<file path="config.mk">
export PLATFORM = asap7
export DESIGN_NAME = uart_rx
export DESIGN_NICKNAME = d
export VERILOG_FILES = /design/src/rtl/uart_pkg.sv /design/src/rtl/uart_rx_sync2.sv /design/src/rtl/uart_rx.sv
export SDC_FILE = /design/constraint.sdc
export NUM_CORES = 1
export LEC_CHECK = 0
export BUFFER_PORTS_ARGS = -buffer_cell BUFx3_ASAP7_75t_R
export CORE_MARGIN = 1
export CORE_UTILIZATION = 45
export CORNER = WC
export DETAILED_ROUTE_END_ITERATION = 7
export GPL_TIMING_DRIVEN = 0
export SLEW_MARGIN = 0
export SYNTH_ARGS = -nofsm -noshare
export SYNTH_HDL_FRONTEND = slang
export SYNTH_SLANG_ARGS = --single-unit
</file>
<file path="constraint.sdc">
# times in ps, capacitances in fF
create_clock -name clock -period 695 [get_ports clock]
set_input_delay 139 -clock clock [delete_from_list [all_inputs] [get_ports clock]]
set_output_delay 139 -clock clock [all_outputs]
set_load 2 [all_outputs]
</file>
<file path="src/rtl/uart_pkg.sv">
// Shared UART definitions: state encodings and the default bit period,
// kept here so a future transmitter can reuse them.
package uart_pkg;

    // 12 MHz system clock / 115200 baud
    localparam int unsigned UART_CLOCKS_PER_BIT_DEFAULT = 104;

    localparam logic [2:0] ST_IDLE      = 3'd0;
    localparam logic [2:0] ST_START     = 3'd1;
    localparam logic [2:0] ST_DATA      = 3'd2;
    localparam logic [2:0] ST_PARITY    = 3'd3;
    localparam logic [2:0] ST_STOP      = 3'd4;
    localparam logic [2:0] ST_WAIT_HIGH = 3'd5;

    typedef enum logic [2:0] {
        IDLE      = ST_IDLE,
        START     = ST_START,
        DATA      = ST_DATA,
        PARITY    = ST_PARITY,
        STOP      = ST_STOP,
        WAIT_HIGH = ST_WAIT_HIGH
    } uart_state_t;

    // High when byte plus received parity bit do not form even parity
    function automatic logic even_parity_bad(input logic [7:0] b, input logic p);
        return ^{b, p};
    endfunction

endpackage

</file>
<file path="src/rtl/uart_rx_sync2.sv">
// Two-flop synchronizer for the asynchronous RX line. Both flops reset to 1
// so the line looks idle while reset is applied.
module sync2 (
    input  logic clock,
    input  logic reset,
    input  logic d,
    output logic q
);

    logic r_meta;
    logic r_q;

    // Double-register the asynchronous input
    always_ff @(posedge clock) begin
        if (reset) begin
            r_meta <= 1'b1;
            r_q    <= 1'b1;
        end else begin
            r_meta <= d;
            r_q    <= r_meta;
        end
    end

    assign q = r_q;

endmodule

</file>
<file path="src/rtl/uart_rx.sv">
// UART receiver, 8 data bits LSB-first, 1 stop bit, with a one-entry holding
// register (valid/ready), framing error pulse and sticky overrun flag.
// Optional even parity bit is enabled by defining UART_RX_PARITY_EN; without
// it the frame is 8N1 and parity_error is tied low.
module uart_rx
    import uart_pkg::*;
#(
    parameter int unsigned CLOCKS_PER_BIT = UART_CLOCKS_PER_BIT_DEFAULT  // 8..65535
) (
    input  logic       clock,
    input  logic       reset,
    input  logic       rx,
    output logic [7:0] data,
    output logic       valid,
    input  logic       ready,
    output logic       framing_error,
    output logic       overrun,
    output logic       parity_error
);

    localparam logic [15:0] HALF_COUNT = 16'(CLOCKS_PER_BIT / 2);
    localparam logic [15:0] LAST_COUNT = 16'(CLOCKS_PER_BIT - 1);

    logic        w_rx_s;
    logic        w_par_ok;

    uart_state_t r_state;
    logic [15:0] r_count;
    logic [2:0]  r_bit_idx;
    logic [7:0]  r_shift;
    logic [7:0]  r_data;
    logic        r_valid;
    logic        r_framing_error;
    logic        r_overrun;
    logic        r_rx_prev;
    logic [1:0]  r_settle;
`ifdef UART_RX_PARITY_EN
    logic        r_parity_error;
    logic        r_par_bad;
`endif

    sync2 u_sync2 (
        .clock (clock),
        .reset (reset),
        .d     (rx),
        .q     (w_rx_s)
    );

`ifdef UART_RX_PARITY_EN
    assign w_par_ok     = ~r_par_bad;
    assign parity_error = r_parity_error;
`else
    assign w_par_ok     = 1'b1;
    assign parity_error = 1'b0;
`endif

    assign data          = r_data;
    assign valid         = r_valid;
    assign framing_error = r_framing_error;
    assign overrun       = r_overrun;

    // Receive FSM, edge detector and holding register with registered flags
    always_ff @(posedge clock) begin
        if (reset) begin
            r_state         <= IDLE;
            r_count         <= 16'd0;
            r_bit_idx       <= 3'd0;
            r_data          <= 8'h00;
            r_valid         <= 1'b0;
            r_framing_error <= 1'b0;
            r_overrun       <= 1'b0;
            r_rx_prev       <= 1'b0;
            r_settle        <= 2'd0;
`ifdef UART_RX_PARITY_EN
            r_parity_error  <= 1'b0;
            r_par_bad       <= 1'b0;
`endif
        end else begin
            r_framing_error <= 1'b0;
`ifdef UART_RX_PARITY_EN
            r_parity_error  <= 1'b0;
`endif
            // The synchronizer's forced-high reset value would otherwise look
            // like a falling edge when the line is already low after reset, so
            // edge history only starts once real samples reach rx_s.
            if (r_settle != 2'd2) begin
                r_settle <= r_settle + 2'd1;
            end else begin
                r_rx_prev <= w_rx_s;
            end

            // Consumer handshake; a byte loaded below in the same cycle wins
            if (r_valid && ready) begin
                r_valid <= 1'b0;
            end

            case (r_state)
                IDLE: begin
                    if (r_rx_prev && !w_rx_s) begin
                        r_state <= START;
                        r_count <= 16'd0;
                    end
                end
                START: begin
                    if (r_count == HALF_COUNT) begin
                        r_count   <= 16'd0;
                        r_bit_idx <= 3'd0;
                        r_state   <= w_rx_s ? IDLE : DATA;
                    end else begin
                        r_count <= r_count + 16'd1;
                    end
                end
                DATA: begin
                    if (r_count == LAST_COUNT) begin
                        r_count <= 16'd0;
                        r_shift <= {w_rx_s, r_shift[7:1]};
                        if (r_bit_idx == 3'd7) begin
`ifdef UART_RX_PARITY_EN
                            r_state <= PARITY;
`else
                            r_state <= STOP;
`endif
                        end else begin
                            r_bit_idx <= r_bit_idx + 3'd1;
                        end
                    end else begin
                        r_count <= r_count + 16'd1;
                    end
                end
`ifdef UART_RX_PARITY_EN
                PARITY: begin
                    if (r_count == LAST_COUNT) begin
                        r_count        <= 16'd0;
                        r_par_bad      <= even_parity_bad(r_shift, w_rx_s);
                        r_parity_error <= even_parity_bad(r_shift, w_rx_s);
                        r_state        <= STOP;
                    end else begin
                        r_count <= r_count + 16'd1;
                    end
                end
`endif
                STOP: begin
                    if (r_count == LAST_COUNT) begin
                        r_count <= 16'd0;
                        if (w_rx_s) begin
                            r_state <= IDLE;
                            if (w_par_ok) begin
                                if (!r_valid || ready) begin
                                    r_data  <= r_shift;
                                    r_valid <= 1'b1;
                                end else begin
                                    r_overrun <= 1'b1;
                                end
                            end
                        end else begin
                            r_framing_error <= 1'b1;
                            r_state         <= WAIT_HIGH;
                        end
                    end else begin
                        r_count <= r_count + 16'd1;
                    end
                end
                WAIT_HIGH: begin
                    if (w_rx_s) begin
                        r_state <= IDLE;
                    end
                end
                default: begin
                    r_state <= IDLE;
                end
            endcase
        end
    end

endmodule

</file>
# Word level (Yosys, flattened, before mapping)
# Index checks and enable logic that the tools add are counted.
# totals
memories	0
latch_bits	0
mem_bits_rw	0
romBits	0
regBits	46
# op_classes
reduce_logical	16
n_mul	0
n_lt_le_gt_ge	0
div	0
addsub	3
eq_ne	15
bitwise_logic	4
mux	23
shifts	0
# ops
operator	n
2-to-1 mux 16 bit	3
case mux 16 bit (3 select lines)	1
2-to-1 mux 3 bit	10
adder 16 x 1 -> 16 bit (second input constant)	1
== test 16 x 6 -> 1 bit (second input constant)	1
== test 16 x 7 -> 1 bit (second input constant)	1
case mux 3 bit (5 select lines)	1
!= test 2 bit (second input constant)	7
AND reduction 4 bit	3
== test 3 bit (second input constant)	3
2-to-1 mux 1 bit	6
case mux 3 bit (2 select lines)	1
AND reduction 6 bit	1
inverter 1 bit	4
adder 3 x 1 -> 3 bit (second input constant)	1
== test 3 x 1 -> 1 bit (second input constant)	1
== test 3 x 2 -> 1 bit (second input constant)	1
logical NOT 3 bit	1
AND reduction 3 bit	1
nonzero test 3 bit	1
OR reduction 3 bit	1
adder 2 x 1 -> 2 bit (second input constant)	1
logical AND 1 bit	2
logical NOT 1 bit	2
other kinds (6)	6

# Depth between registers and ports, before layout
# logic_depth
word_depth	6
depth_mapped	10

# Modules after synthesis
# A second synthesis with hierarchy kept.
# hier_totals
hier_cells	259
area_unflattened_um2	34.453
# by_module_without_submodules
mod	seq_area_each_um2	n_inst	area_per_inst_um2	cells_per_inst
uart_rx	12.830	1	33.447	253
sync2	0.583	1	1.006	6

# Least setup slack after synthesis
# OpenSTA, ideal clock, no wires.
# synth_timing
path_kind	flip-flop to flip-flop
startpoint	register r_count[3]
endpoint	register r_count[13]
t_arrival_ps	467.9
required_ps	666.9
setup_time_ps	28.1
setup_slack_ps	198.9
period_less_slack_ps	496.1
stages_incl_launch_ff	8
path_cell_list	DFFHQNx1 OR4x1 OR3x1 OR3x1 BUFx2 OR5x2 XOR2x2 AND2x2
# synth_via
elab_chain_len	3
word_cells_on_any_way	6
# synth_lines
item	line	source
from (decl)	uart_rx.sv:28	logic [15:0] r_count;
from (signal assigned)	uart_rx.sv:110	r_count <= r_count + 16'd1;
from (signal assigned)	uart_rx.sv:127	r_count <= r_count + 16'd1;
from (signal assigned)	uart_rx.sv:160	r_count <= r_count + 16'd1;
adder 16 x 1 -> 16 bit, or another cell as far along	uart_rx.sv:110, uart_rx.sv:127, uart_rx.sv:160	
2-to-1 mux 16 bit, on equally long branches	uart_rx.sv:105, uart_rx.sv:114, uart_rx.sv:143	
case mux 16 bit (3 select lines) *	uart_rx.sv:97	case (r_state)
# Mark *: on every way between the ends. The rest lies on a longest branch, timed or not.
# A chain may end at the register's enable or synchronous reset.

# Worst setup path after layout
# layout_timing
startpoint	register r_count[4]
endpoint	register r_count[13]
# The elaborated chain is that of the path after synthesis.

==> results.toml <==
[run_status]
run_status = "finished, final reports clean"

[setup_path]
cp_common_cell = "OR3x1"
crit_required_ps = 760
r2r_cells = 7
max_stage_delay_ps = 117
critical-path-top-delay-family = "simple AND/OR/NAND/NOR gates"
crit_type = "flop to flop"
crit_arrival_ps = 588
cp-end-kind = "flop"
worst-path-buf-inv = 1
cp_slowest_cell = "DFFHQNx1"
crit_cells = 7
worst_setup_path_start_kind = "flop"
crit_fanout = 9
crit_chain = "OR4x1 -> OR3x1 -> OR3x1 -> BUFx2 -> OR5x2 -> XOR2x2 -> AND2x2"

[clock_network]
postCtsSetupBuffers = 0
cts_hold_buf = 0
htree_levels = 2
cts_sinks = 46
clk_latency_ps = 85
clockBufferDepth = 2
post_cts_resized = 0
clkTransAtPathRegs_ps = 68
cts-buffers-inserted = 5
cts_tree = "done"
clock-root-buffer = "BUFx2"

[die]
die_area_um2 = 113
initial_core_util_pct = 46.7
num_rows = 31
coreArea_um2 = 71.4
dieWidth_um = 10.6
die_h_um = 10.6
ioPinCount = 16

[detailed_routing]
wl_per_cell_um = 1.48
dr.pass1.iters = 3
num_vias = 2069
vias_per_cell = 6.16
routed_wl_um = 498
detail-route-antenna-nets = 0
drt_iter0_markers = 35
drc = 0

[power]
power_density_nw_per_um2 = 4410
pwr-share-seq_pct = 42.7
power.internal_uw = 111
p_comb_share_pct = 33.4
power.leakage_nw = 536
switching_share_pct = 31.9
pwr-share-clk_pct = 23.9
peakVddDrop_mv = 1.30
power.switching_uw = 52.4

[yosys]
syn_nets = 257
synth.top_cell.area_share_pct = 40.2
netlist_top_cells_count = "DFFHQNx1 (46), INVx1 (27), NAND2x1 (20), AND2x2 (18), BUFx2 (17)"
ys_async_sr_fraction_pct = 0
yosys-top-cells-area = "DFFHQNx1 (40%), NAND2x1 (5.2%), AND2x2 (4.7%)"
yosysSeqAreaShare_pct = 40.2
ys.warnings.count = 1
ys_types = 36
synth_seq_cells = 46
syn_area_um2 = 33.4
yosysMostFrequentCell = "DFFHQNx1"
synth_area_leader_cell = "DFFHQNx1"
syn_inst = 253
yosys_most_used_dff = "DFFHQNx1"
synth.avg_cell_area_um2 = 0.132

[cells_and_area]
stdcell_area_um2 = 37.3
antenna_cells = 0
nets = 277
syn_to_final_growth_pct = 11.7
layout-drive-gt1-share_pct = 39.8

[timing]
hold_viol_final = 0
worst_pin_slew_ps = 139
setup_viol = 0
slew_headroom_pct = 56.6
fin_tns_setup_ps = 0
drv_slew = 0
period_minus_slack_ps = 523
timing.final.crit_share_pct = 75.3
finClkSkew_ps = 8.68
grt_setup_unrepaired = "no"
max_freq_ghz = 1.91

[global_route]
grt_busiest_layer = "M2"
grt_usage_pct = 5.91
grt_max_degree = 15
use_m4_pct = 2.10
grt_util_m3_pct = 11.6
overflow = 0
grt_pass1_vias = 1948
grtUsagem2_pct = 13.5
grt_pass1_wl_um = 859

[hold_path]
worstHoldPathCells = 1
hold_path.class = "flop to flop"

[placement]
place_congestion = 0.516
placed_cell_area_um2 = 36.3
place.port_buffers = 13
dpl.hpwl_um = 368

[job]
max_cap_violations = 0
cell families after synthesis:
kind of cell	share of synthesized area, %
DFF	40.2
adders and majority gates	0.393
xor gates and xnor gates	4.33
AOI/OAI and AO/OA	15.6
buffers and inverters	10.7
and+or+nand+nor	28.7
other	0.131
layout by cell type, fill, tap and decap left out, drive strengths merged:
cell type / instances
DFFHQN: 46
BUF: 44
INV: 28
NAND2: 20
AND2: 19
OA211: 13
OR3: 13
AOI21: 12
NOR2: 9
AND3: 9
AND4: 9
XOR2: 8
OR2: 8
OA21: 7
AO21: 6
OAI21: 6
AND5: 3
OR4: 3
OR5: 3
NAND3: 2
MAJ: 1
XNOR2: 1
NOR3: 1
AO22: 1
AOI221: 1
TIELO: 1
worst paths after layout:
| path | start | end | slack, ps |
|---|---|---|---|
| setup / recovery | r_count[4] | r_count[13] | 172 |
| hold reg to reg | u_sync2.r_meta | u_sync2.q | 67 |
| setup reg to reg | r_count[4] | r_count[13] | 172 |
| hold / removal | u_sync2.r_meta | u_sync2.q | 67 |
power by group through the flow:
stage	clock [mW]	combinational (mW)	sequential (mW)
detailed placement	0	0.0548	0.0728
CTS	0.0399	0.0549	0.0701
finish	0.0392	0.0548	0.0701
global placement	0	0.0547	0.0727
global route	0.0415	0.0580	0.0704
floorplan	0	0.0494	0.0723
per-stage QoR:
step                setup slack (ps)  utilization [%]  hold slack (ps)  total power [mW]  instances
floorplan                        199                -             67.4             0.122        253
global placement                 179             50.8             67.9             0.127        328
detailed placement               179             50.8             69.3             0.128        328
CTS                              168             52.2             67.9             0.165        336
global route                     154             52.2             69.5             0.170        336
finish                           172             52.2             67.2             0.164        336
area by class of cell:
class	count	area (um^2)
fillers	358	34.2
clock buffers	7	0.875
clock inverters	1	0.0729
plain buffers	24	2.38
repair buffers	13	1.14
flip-flops and latches	46	13.4
tie cells	1	0.0437
multi-input cells	155	16.3
inverters	27	1.18
well taps	62	1.81
metal layers:
metal	vias up	routed length [um]
M1	875	-
M2	1143	220
M3	43	240
M4	8	27
M5	0	9
M6	0	0
M7	-	0
sequential cells by signal, summed over array words and instances, names as in the netlist, 2 cells and up:
signal     cells
data           8
r_bit_idx      3
r_count       16
r_settle       2
r_shift        8
r_state        3
No activity file was read; power rests on OpenSTA's default activity.
